==> src/rtl/ga_pkg.sv <==
// Shared definitions for the genome mutator: FSM state encoding, default
// sizing and the gene-position width helper.
package ga_pkg;

  localparam int GENOME_BITS_DEF = 32;
  localparam int ATTEMPTS_DEF    = 4;
  localparam int COUNT_W         = 4;  // holds attempt counts up to 15

  typedef enum logic [2:0] {
    S_IDLE      = 3'd0,
    S_REQ_RATE  = 3'd1,
    S_WAIT_RATE = 3'd2,
    S_REQ_POS   = 3'd3,
    S_WAIT_POS  = 3'd4,
    S_FINISH    = 3'd5
  } state_t;

  // Number of low byte bits that address one gene of the genome.
  function automatic int pos_width(input int genome_bits);
    return (genome_bits <= 2) ? 1 : $clog2(genome_bits);
  endfunction

endpackage

==> src/rtl/genome_mutator.sv <==
// Mutates one genome per request. Each of ATTEMPTS trials draws a rate byte
// from the external generator; when that byte is below the requested rate a
// position byte is drawn and the addressed gene is flipped (XOR).
module genome_mutator
  import ga_pkg::*;
#(
  parameter int GENOME_BITS = GENOME_BITS_DEF,
  parameter int ATTEMPTS    = ATTEMPTS_DEF
) (
  input  logic                   clk,
  input  logic                   rst_n,
  input  logic                   in_start,
  input  logic [GENOME_BITS-1:0] in_genome,
  input  logic [7:0]             in_rate,
  output logic                   prng_start,
  input  logic [7:0]             prng_value,
  input  logic                   prng_done,
  output logic [GENOME_BITS-1:0] out_genome,
  output logic                   out_valid,
  output logic                   busy
);

  localparam int POS_W = pos_width(GENOME_BITS);
  localparam logic [COUNT_W-1:0] LAST_COUNT = COUNT_W'(ATTEMPTS);

  state_t                 r_state;
  logic [COUNT_W-1:0]     r_count;
  logic [GENOME_BITS-1:0] r_work;
  logic [GENOME_BITS-1:0] r_out_genome;
  logic [7:0]             r_rate;
  logic                   r_prng_start;
  logic                   r_out_valid;
  logic                   r_busy;

  state_t                 w_next;
  logic [COUNT_W-1:0]     w_count_next;
  logic [GENOME_BITS-1:0] w_work_next;
  logic [GENOME_BITS-1:0] w_flip_mask;
  logic                   w_trial_end;
  logic                   w_accept;

  assign w_accept    = (r_state == S_IDLE) && in_start;
  // Only the low POS_W bits of the position byte select a gene.
  assign w_flip_mask = GENOME_BITS'(1) << prng_value[POS_W-1:0];

  // Next-state, next-count and next-working-genome decode.
  always_comb begin
    // NOTE: every signal gets a default first so no path leaves it unassigned (no latch).
    w_next       = r_state;
    w_count_next = r_count;
    w_work_next  = r_work;
    w_trial_end  = 1'b0;
    case (r_state)
      S_IDLE: begin
        if (in_start) begin
          w_next       = S_REQ_RATE;
          w_work_next  = in_genome;
          w_count_next = '0;
        end
      end
      S_REQ_RATE: w_next = S_WAIT_RATE;
      S_WAIT_RATE: begin
        if (prng_done) begin
          if (prng_value < r_rate) w_next = S_REQ_POS;
          else                     w_trial_end = 1'b1;
        end
      end
      S_REQ_POS: w_next = S_WAIT_POS;
      S_WAIT_POS: begin
        if (prng_done) begin
          w_work_next = r_work ^ w_flip_mask;
          w_trial_end = 1'b1;
        end
      end
      S_FINISH: w_next = S_IDLE;
      default:  w_next = S_IDLE;
    endcase

    if (w_trial_end) begin
      w_count_next = r_count + 1'b1;
      w_next       = (w_count_next == LAST_COUNT) ? S_FINISH : S_REQ_RATE;
    end
  end

  // State, working registers and registered outputs derived from the next state.
  always_ff @(posedge clk or negedge rst_n) begin
    // NOTE: data registers are reset too, because out_genome must read 0 right after reset.
    if (!rst_n) begin
      r_state      <= S_IDLE;
      r_count      <= '0;
      r_work       <= '0;
      r_rate       <= '0;
      r_out_genome <= '0;
      r_prng_start <= 1'b0;
      r_out_valid  <= 1'b0;
      r_busy       <= 1'b0;
    end else begin
      // NOTE: non-blocking assignments so every register updates from pre-edge values.
      r_state      <= w_next;
      r_count      <= w_count_next;
      r_work       <= w_work_next;
      if (w_accept) r_rate <= in_rate;
      r_prng_start <= (w_next == S_REQ_RATE) || (w_next == S_REQ_POS);
      r_out_valid  <= (w_next == S_FINISH);
      r_busy       <= (w_next != S_IDLE);
      // The final flip lands on the same edge that enters FINISH.
      if (w_next == S_FINISH) r_out_genome <= w_work_next;
    end
  end

  assign prng_start = r_prng_start;
  assign out_genome = r_out_genome;
  assign out_valid  = r_out_valid;
  assign busy       = r_busy;

endmodule

==> config.mk <==
export PLATFORM = ihp-sg13g2
export DESIGN_NAME = genome_mutator
export DESIGN_NICKNAME = d
export VERILOG_FILES = /design/src/rtl/ga_pkg.sv /design/src/rtl/genome_mutator.sv
export SDC_FILE = /design/constraint.sdc
export NUM_CORES = 1
export LEC_CHECK = 0
export BUFFER_PORTS_ARGS = -buffer_cell sg13g2_buf_4
export CORE_UTILIZATION = 48
export CTS_CLUSTER_SIZE = 6
export DETAILED_ROUTE_END_ITERATION = 7
export MAX_ROUTING_LAYER = Metal4
export PLACE_DENSITY_LB_ADDON = 0.25
export SYNTH_ARGS = -nofsm -noshare
export SYNTH_HDL_FRONTEND = slang
export SYNTH_SLANG_ARGS = --single-unit
==> constraint.sdc <==
create_clock -name clk -period 2 [get_ports clk]
set_clock_uncertainty 0.05 [all_clocks]
set_input_delay 0.4 -clock clk [delete_from_list [all_inputs] [get_ports clk]]
set_output_delay 0.4 -clock clk [all_outputs]
set_load 0.02 [all_outputs]
==> flow_summary_export.csv, run 1 <==
group,metric,value,unit
clocking,cts_tree,"done",
placed_design,dp.cells,506,
global_routing,use_metal2,0.197,
placed_design,place.gp.congestion,0.637,
drt,routed-wl-metal3,6820,um
worst_setup_path,cp.required,2170,ps
min_path,min-delay-start,"in_rate[6]",
finish,syn2layout_area_growth,24.4,%
finish,diodes,0,
job,max_cap_viol_count,0,
global_routing,use_metal3,0.133,
timing,worst-slew-pin-transition,342,ps
global_routing,grt_overflow,0,
global_routing,grt_max_degree,17,
placed_design,dp_hpwl,11500,um
pwr,seqPwrFrac,0.556,
logic_synthesis,yosysTopAreaCellShare,0.548,
pwr,p_int,4600,uW
drt,drt_iter0_drc,273,
pwr,switching_power,1600,uW
logic_synthesis,ys.flop_type,"dfrbpq_1",
timing,period_minus_slack,1570,ps
timing,slew_headroom,0.863,
logic_synthesis,synth_seq_cells,82,
clocking,clockBufferDepth,2,
timing,drv_fanout,1,
min_path,hp-class,"in2reg",
clocking,htree_levels,4,
global_routing,use_metal4,0.00107,
pwr,leakage,0.426,uW
logic_synthesis,yosysMostFrequentCell,"dfrbpq_1",
clocking,root_buffer,"buf_4",
finish,nets,577,
clocking,clock-sinks,82,
timing,fin_setup_tns,0,ps
logic_synthesis,synthCells,399,
clocking,cts_setup_buffers,0,
worst_setup_path,crit_path_end_kind,"flip-flop",
timing,slew_viol_final,0,
drt,viasPerCell,6.33,
logic_synthesis,yosysSeqAreaShare,0.548,
pwr,vdd_ir_drop_max,0.0110,V
clocking,clk_latency,340,ps
timing,fin_crit_sh,0.783,
drt,wl_per_cell,27.1,um
worst_setup_path,crit-reg2reg-launch,"r_state[2]",
worst_setup_path,path_max_fanout,8,
drt,drc_errors,0,
global_routing,grt_pass1_vias,3638,
drt,ant_nets,0,
drt,wl_metal2,7040,um
global_routing,antenna_found_initial,0,
finish,finalNonFillerCells,537,
logic_synthesis,syn_area,7330,sq um
worst_setup_path,crit_chain,"nand2b_1 > o21ai_1 > a21oi_1 > a221oi_1 > nand3_1 > buf_4 > buf_1 > mux2_1",
die,die_w,159,um
timing,hold_violations,0,
worst_setup_path,critical-path-max-stage-delay,230,ps
worst_setup_path,slowest_stage,"dfrbpq_1",
timing,setup-violations-final,0,
logic_synthesis,synthTopCellsByCount,"82 x dfrbpq_1, 39 x mux2_1, 38 x nor2_1, 38 x o21ai_1, 29 x a21oi_1",
pwr,pwr-share-comb,0.272,
outcome,violations,"max-fanout violations",
die,io_pins,87,
die,dieArea,25200,sq um
finish,final_layout_size_suffix_gt1_frac,0.199,
die,core_area,14900,sq um
logic_synthesis,avgSynthCellArea,18.4,sq um
global_routing,grt_pass1_wl,23300,um
pwr,power,6200,uW
worst_setup_path,crit_arrival,1730,ps
timing,max_freq,638,MHz
logic_synthesis,ys_types,29,
logic_synthesis,synth_top_area_cell,"dfrbpq_1",
worst_setup_path,worst_setup_path_start_kind,"flip-flop",
pwr,power_density,679,nW/um^2
placed_design,io_buffer_count,86,
drt,routed_wl,14600,um
clocking,clk_pin_slew,40,ps
timing,hold_ws,183,ps
die,initial_core_util,0.493,
outcome,status,"finished, violations left",
die,fp.dieH,159,um
logic_synthesis,syn-num-nets,451,
worst_setup_path,crit_start,"r_state[2]",
drt,vias,3400,
logic_synthesis,yosys_warnings,1,
clocking,cts-buffers-inserted,17,
pwr,sw_frac_of_total,0.258,
drt,wl_metal4,720,um
global_routing,grt_busiest_layer,"Metal2",
logic_synthesis,synth.area.top_cells,"dfrbpq_1 55%, mux2_1 9.6%, a221oi_1 5.3%",
timing,rsz0062_at_grt,"false",
global_routing,grtUsageTotal,0.112,
worst_setup_path,worstSetupPathType,"reg2reg",
pwr,clock_power_share,0.173,
clocking,post_cts_resize_count,0,
clocking,hold_buffers,0,
die,n_tap_cell,0,
drt,firstDrtPassIters,4,
die,rows,32,
[flip-flops by register name, summed over array words and instances, names as in the netlist]
register / flops
r_count: 4
r_work: 32
busy: 1
r_rate: 8
r_state: 3
out_genome: 32
prng_start: 1
out_valid: 1
[metal layers]
metal   share of wire  up-vias
Metal3           0.47      101
Metal2           0.48     1549
Metal5              0        -
Metal1              -     1750
Metal4          0.049        0
[power by group through the flow]
stage	sequential (uW)	clock, uW	combinational, uW
2_1_floorplan	3540	0	903
3_3_place_gp	3460	0	1660
3_5_place_dp	3460	0	1700
4_1_cts	3450	1090	1710
5_1_grt	3500	1160	1880
6_report	3440	1070	1680
[stage by stage]
stage | utilization | setup WS [ps] | cell area [sq um]
after floorplan | - | 418 | 7330
after global placement | 0.583 | 253 | 8660
after detailed placement | 0.583 | 181 | 8660
after CTS | 0.614 | 430 | 9130
after global routing | 0.614 | 260 | 9130
final | 0.614 | 433 | 9130
[layout by cell type (no fill, tap or decap)]
cell      synthesis  layout
nand2b_1         11      11
nand4_1           1       1
or2_1             3       3
buf_4             2      88
nor2b_1           6       6
a21o_1            3       3
inv_1            26      40
nand3_1          20      20
and4_1            1       1
nand3b_1          2       2
mux2_1           39      39
nor4_2            2       2
or4_1             4       4
buf_1            12      40
nand2_1          27      27
and3_1            1       1
dfrbpq_1         82      82
a21oi_1          29      29
xor2_1            1       1
or3_1             4       4
nor2_1           38      38
a22oi_1           3       3
o21ai_1          38      38
buf_8             4      16
a221oi_1         27      27
nor3_1            2       2
and2_1            8       8
nor2b_2           1       1
[worst max-delay path: cells and delay by family, from the launching register on]
kind                   cells  cell delay, ps
muxes                      1             190
AOI/OAI and AO/OA          3             430
buffers and inverters      2             320
and+or+nand+nor            2             240
DFF                        1             230
[final cells by class]
type	count	area [sq um]
timing repair buffer	127	1550
clock inverter	14	76.2
multi-input combinational	271	2950
fill	743	5740
inverter	26	142
sequential	82	4020
clock buffer	17	392
[kinds of logic (layout without fill, tap and decap cells)]
logic type	count (synthesis)	count (layout)	synth area share
XOR/XNOR	1	1	0.00198
AND/OR/NAND/NOR	131	131	0.157
multiplexers	39	39	0.0965
flip-flops	82	82	0.548
AO/OA/AOI/OAI	100	100	0.146
buffers and inverters	46	184	0.0505
[path summary, 6_finish.rpt]
check | endpoint | slack, ps | cells past startpoint
max | out_genome[6] | 430 | 8
min | r_rate[6] | 180 | 3
max reg2reg | out_genome[6] | 430 | 8
min reg2reg | r_count[1] | 250 | 1
max in group asynchronous | r_work[2] | 1140 | 3
min in group asynchronous | out_genome[11] | 220 | 1
Power figures use the tool's default switching activity.
==> run 2: changes to the inputs <==
- clock period: 2 -> 1.27 ns (I/O delays scaled with it)
==> flow_summary_export.csv, run 2 (same netlist as run 1, synthesis figures left out) <==
group,metric,value,unit
outcome,status,"finished, violations left",
outcome,violations,"max-fanout violations, negative setup slack",
finish,multiInputGateArea,2980,sq um
timing,rsz0062_at_grt,"true",
worst_setup_path,cp.required,1430,ps
timing,worst-slew-pin-transition,219,ps
pwr,pwr-share-comb,0.326,
timing,hold_ws,36.6,ps
die,die_w,159,um
drt,viasPerCell,5.94,
clocking,cts-buffers-inserted,17,
pwr,power,10500,uW
pwr,sw_frac_of_total,0.260,
timing,slew_viol_final,0,
pwr,switching_power,2730,uW
worst_setup_path,worstSetupPathType,"reg2reg",
die,n_tap_cell,0,
worst_setup_path,cp_common_cell,"a221oi_1",
timing,hold_violations,0,
clocking,root_buffer,"buf_4",
finish,fillers,698,
finish,layout_common_cells,"96 x buf_4, 81 x dfrbpq_1, 74 x buf_1",
placed_design,place.gp.congestion,0.632,
pwr,leakage,0.379,uW
worst_setup_path,critical-path-max-stage-delay,220,ps
worst_setup_path,cpLargestDelayFamily,"compound AO/OA/AOI/OAI gates",
worst_setup_path,cp_num_buf_inv,2,
clocking,clk_latency,330,ps
global_routing,grt_overflow,0,
clocking,cts_tree,"done",
die,dieArea,25200,sq um
drt,routed-wl-metal3,7000,um
drt,vias,3679,
placed_design,place_area,9450,sq um
clocking,htree_levels,4,
placed_design,dp_hpwl,12200,um
finish,final-seq-area,4020,sq um
worst_setup_path,path_max_fanout,8,
finish,syn2layout_area_growth,38.2,%
timing,worst_slack,-148,ps
drt,wl_metal2,8300,um
pwr,clock_power_share,0.160,
worst_setup_path,crit_chain,"nor2b_2 > a221oi_1 > a221oi_1 > a221oi_1 > nand3_1 > buf_4 > buf_8 > mux2_1",
die,rows,32,
global_routing,grt_pass1_wl,25100,um
pwr,vdd_ir_drop_max,0.0145,V
timing,slew_headroom,0.913,
drt,firstDrtPassIters,4,
die,core_area,14900,sq um
drt,wl_per_cell,25.3,um
pwr,power_density,1040,nW/um^2
pwr,p_int,7770,uW
die,io_pins,87,
job,max_cap_viol_count,0,
global_routing,grtUsageTotal,0.119,
timing,setup-violations-final,40,
timing,drv_fanout,1,
drt,wl_metal4,376,um
finish,diodes,0,
min_path,hp-class,"in2reg",
clocking,clockBufferDepth,2,
drt,drt_iter0_drc,253,
pwr,seqPwrFrac,0.514,
finish,design_area,10100,sq um
worst_setup_path,slowest_stage,"a221oi_1",
die,initial_core_util,0.493,
clocking,clk_pin_slew,40,ps
drt,routed_wl,15700,um
global_routing,antenna_found_initial,0,
clocking,hold_buffers,0,
worst_setup_path,worst_setup_path_start_kind,"flip-flop",
finish,final_common_cell,"buf_4",
placed_design,io_buffer_count,86,
global_routing,grt_max_degree,17,
drt,top_layer,"Metal4",
die,fp.dieH,159,um
clocking,clock-sinks,82,
drt,drc_errors,0,
timing,fin_crit_sh,1.12,
drt,ant_nets,0,
global_routing,grt_pass1_vias,3891,
finish,nets,659,
timing,max_freq,705,MHz
timing,period_minus_slack,1420,ps
worst_setup_path,crit_arrival,1580,ps
worst_setup_path,crit_path_end_kind,"flip-flop",
finish,final_layout_size_suffix_gt1_frac,0.270,
==> run 2: cell types whose count changed in the layout (fill, tap and decap cells not counted), moves of 4 or more <==
cell    before  now
buf_1       40   74
buf_2        0   25
buf_4       88   96
buf_8       16   30
nor2_1      38   34
nor2_2       0    4
==> run 2: worst paths after layout <==
kind	from	to	slack, ps	cells past startpoint
worst max-delay path	r_rate[0]	out_genome[3]	-150	8
worst min-delay path	in_rate[6]	r_rate[6]	40	3
worst max register to register	r_rate[0]	out_genome[3]	-150	8
worst min register to register	r_count[1]	r_count[1]	240	1
max in group asynchronous	rst_n	busy	710	3
min in group asynchronous	rst_n	r_work[2]	80	1
==> run 2: per-layer routing <==
layer	global-route usage	vias to the layer above
Metal1	-	1921
Metal2	0.214	1672
Metal3	0.136	86
Metal4	0.000178	0
Metal5	-	-
==> run 2: power groups by stage <==
stage | Sequential [uW] | Combinational (uW) | Clock (uW)
final | 5400 | 3420 | 1680
after global routing | 5480 | 3740 | 1810
after CTS | 5390 | 3170 | 1710
after detailed placement | 5410 | 3150 | 0
after global placement | 5410 | 3060 | 0
after floorplan | 5570 | 1420 | 0
==> run 2: final cells by class <==
type,instances,area share
Sequential cell,82,0.397
Multi-Input combinational cell,271,0.294
Inverter,26,0.0143
Timing Repair Buffer,209,0.248
Clock buffer,17,0.0387
Clock inverter,14,0.00752
==> run 2: per-stage QoR <==
stage               setup TNS, ps  worst slack (ps)   util  cells
CTS                         -4540              -164  0.669    610
floorplan                   -5090              -166      -    399
finish                      -4570              -148  0.682    619
detailed placement          -9940              -279  0.636    579
global route                -8610              -254  0.682    619
global placement            -8640              -243  0.636    579
==> run 2: worst register-to-register path, delay by kind of cell (launching register included) <==
kind            cells  stage delay (ps)
flops               1              170
compound gates      3              470
simple gates        2              230
buf+inv             2              260
mux                 1              140
==> run 2: what timing repair did <==
action	CTS	global route
endpoints found under the setup margin	38	74
pin swaps	1	15
gates resized for setup	3	23
setup buffers	1	9
==> run 3: changes to the inputs <==
- ABC_AREA: default -> 1
- RECOVER_POWER: default -> 100
==> flow_summary_export.csv, run 3 <==
group,metric,value,unit
outcome,status,"finished, violations left",
outcome,violations,"max-fanout violations, negative setup slack",
global_routing,use_metal4,0.000848,
worst_setup_path,slowest_stage,"dfrbpq_2",
finish,diodes,0,
drt,routed_wl,17500,um
global_routing,antenna_found_initial,0,
logic_synthesis,muxShareOfSynthArea,0.00904,
timing,drv_fanout,1,
placed_design,place.gp.congestion,0.630,
drt,viasPerCell,5.66,
timing,hold_violations,0,
logic_synthesis,syn_area,8030,sq um
pwr,power_density,989,nW/um^2
timing,worst_slack,-72.5,ps
worst_setup_path,cp.required,1420,ps
logic_synthesis,synthTopCellsByCount,"109 x o21ai_1, 82 x dfrbpq_1, 59 x inv_1, 56 x nand2_1, 46 x nor2_1",
logic_synthesis,yosysSeqAreaShare,0.500,
global_routing,grt_overflow,0,
worst_setup_path,crit-reg2reg-launch,"r_rate[2]",
timing,max_freq,745,MHz
logic_synthesis,synth_top_area_cell,"dfrbpq_1",
clocking,clk_latency,330,ps
logic_synthesis,ys_types,26,
placed_design,dpl_worst_slack,-278,ps
pwr,vdd_ir_drop_max,0.0157,V
clocking,clk_pin_slew,30,ps
worst_setup_path,reg2reg_to,"out_genome[3]",
die,io_pins,87,
clocking,root_buffer,"buf_4",
job,max_cap_viol_count,0,
clocking,hold_buffers,0,
timing,worst-slew-pin-transition,241,ps
worst_setup_path,crit_arrival,1490,ps
global_routing,grt_pass1_vias,4412,
min_path,min-delay-start,"in_rate[0]",
die,dieArea,27000,sq um
worst_setup_path,critical-path-max-stage-delay,200,ps
die,die_w,164,um
logic_synthesis,syn-num-nets,585,
global_routing,grt_max_degree,17,
global_routing,use_metal3,0.142,
global_routing,use_metal2,0.222,
worst_setup_path,cp_num_buf_inv,3,
logic_synthesis,synth_seq_cells,82,
finish,nets,780,
logic_synthesis,synth_compound_area_frac,0.148,
die,core_area,16000,sq um
min_path,hp-class,"in2reg",
finish,syn2layout_area_growth,30.2,%
worst_setup_path,path_max_fanout,7,
drt,ant_nets,0,
finish,final_common_cell,"buf_1",
timing,rsz0062_at_grt,"true",
drt,wl_per_cell,23.7,um
global_routing,grt_busiest_layer,"Metal2",
worst_setup_path,worst_setup_path_start_kind,"flip-flop",
timing,fin_crit_sh,1.06,
die,initial_core_util,0.500,
placed_design,io_buffer_count,86,
die,rows,33,
worst_setup_path,reg2reg_depth,15,
clocking,cts-buffers-inserted,17,
finish,final_layout_size_suffix_gt1_frac,0.219,
logic_synthesis,synth.area.top_cells,"dfrbpq_1 50%, o21ai_1 12%, nand2_1 5.1%",
logic_synthesis,synth-xor-area-share,0.0181,
drt,drt_iter0_drc,188,
logic_synthesis,synthCells,533,
min_path,hold_depth,3,
logic_synthesis,synth_comb_area_leader,"simple AND/OR/NAND/NOR gates",
logic_synthesis,yosysMostFrequentCell,"o21ai_1",
drt,drc_errors,0,
worst_setup_path,worstSetupPathType,"reg2reg",
drt,firstDrtPassIters,4,
logic_synthesis,yosys.area_share.simple,0.231,
clocking,cts_tree,"done",
clocking,clockBufferDepth,2,
worst_setup_path,crit_chain,"xor2_1 > nor2b_2 > nand2_2 > nand2_2 > nand2_2 > nand2_2 > nand2_2 > nand2_2 > nand2_2 > a21oi_2 > buf_8 > buf_8 > buf_8 > nand2_2 > o21ai_1",
finish,fillers,832,
worst_setup_path,ff2ff_setup_slack,-70,ps
die,fp.dieH,164,um
timing,slew_headroom,0.904,
timing,slew_viol_final,0,
placed_design,dp_hpwl,13500,um
clocking,clock-sinks,82,
logic_synthesis,avgSynthCellArea,15.1,sq um
logic_synthesis,yosysTopAreaCellShare,0.500,
worst_setup_path,cp_common_cell,"nand2_2",
global_routing,grt_pass1_wl,27500,um
global_routing,grtUsageTotal,0.124,
pwr,leakage,0.425,uW
timing,period_minus_slack,1340,ps
die,n_tap_cell,0,
worst_setup_path,crit_path_end_kind,"flip-flop",
logic_synthesis,ys.flop_type,"dfrbpq_1",
timing,setup-violations-final,36,
timing,fin_setup_tns,-1630,ps
min_path,min_to,"r_rate[0]",
drt,vias,4187,
logic_synthesis,yosys_warnings,1,
worst_setup_path,cpLargestDelayFamily,"simple AND/OR/NAND/NOR gates",
clocking,htree_levels,4,
finish,layout_common_cells,"115 x buf_1, 109 x o21ai_1, 80 x dfrbpq_1",
## run 3: cell count changes after synthesis, sizes merged, moves of 20 or more
cell    change
nand2      +54
a221oi     -27
mux2       -35
nand3      +20
inv        +35
o21ai      +71
## run 3: cell type report
| cell class | count | area [sq um] | share of cell area |
|---|---|---|---|
| Clock inverter | 14 | 76.2 | 0.00729 |
| Inverter | 61 | 337 | 0.0323 |
| Timing Repair Buffer | 206 | 2290 | 0.219 |
| Multi-Input combinational cell | 360 | 3330 | 0.319 |
| Clock buffer | 17 | 392 | 0.0375 |
| Sequential cell | 82 | 4020 | 0.385 |
## run 3: kinds of logic (layout without fill, tap and decap cells)
logic type / Yosys count / count (layout)
muxes: 4 / 4
DFF: 82 / 82
AOI/OAI and AO/OA: 130 / 130
and+or+nand+nor: 216 / 216
buffers and inverters: 91 / 298
xor gates and xnor gates: 10 / 10
## run 3: metrics by stage
step / hold slack, ps / power [uW] / utilization / std cells / area [sq um]
after floorplan: 229 / 7300 / - / 533 / 8050
after CTS: 25.3 / 10500 / 0.659 / 738 / 10600
after global placement: 240 / 8630 / 0.619 / 704 / 9930
final: 43.1 / 10300 / 0.651 / 740 / 10400
after global routing: 9.83 / 10900 / 0.651 / 740 / 10400
after detailed placement: 244 / 8730 / 0.619 / 704 / 9930
## run 3: per-layer routing
metal | part of all wire | wire length, um | up-vias
Metal1 | - | - | 2206
Metal2 | 0.54 | 9380 | 1885
Metal3 | 0.43 | 7560 | 96
Metal4 | 0.033 | 573 | 0
Metal5 | 0 | 0 | -
## run 3: power by group
part | switching (uW) | internal [uW]
sequential | 424 | 4980
combinational | 1870 | 1350
clock | 721 | 982
## run 3: worst max-delay path by stage
stage / endpoint / cells after the start / startpoint
global route: out_genome[22] / 15 / r_rate[2]
detailed placement: out_genome[29] / 12 / prng_value[1]
CTS: out_genome[15] / 15 / r_rate[2]
global placement: out_genome[5] / 16 / prng_value[3]
floorplan: out_genome[0] / 15 / prng_value[2]
finish: out_genome[3] / 15 / r_rate[2]
## run 3: what timing repair did
item | in CTS | in global routing
pin swaps | 3 | 6
gates resized for setup | 20 | 25
setup buffers | 3 | 2
endpoints found under the setup margin | 38 | 45
## run 3: worst register-to-register path, stage delays in order, from the launching register on
cell,delay [ps]
dfrbpq_2,200
xor2_1,110
nor2b_2,60
nand2_2,50
nand2_2,40
nand2_2,50
nand2_2,40
nand2_2,60
nand2_2,40
nand2_2,60
a21oi_2,100
buf_8,110
buf_8,90
buf_8,80
nand2_2,40
o21ai_1,50
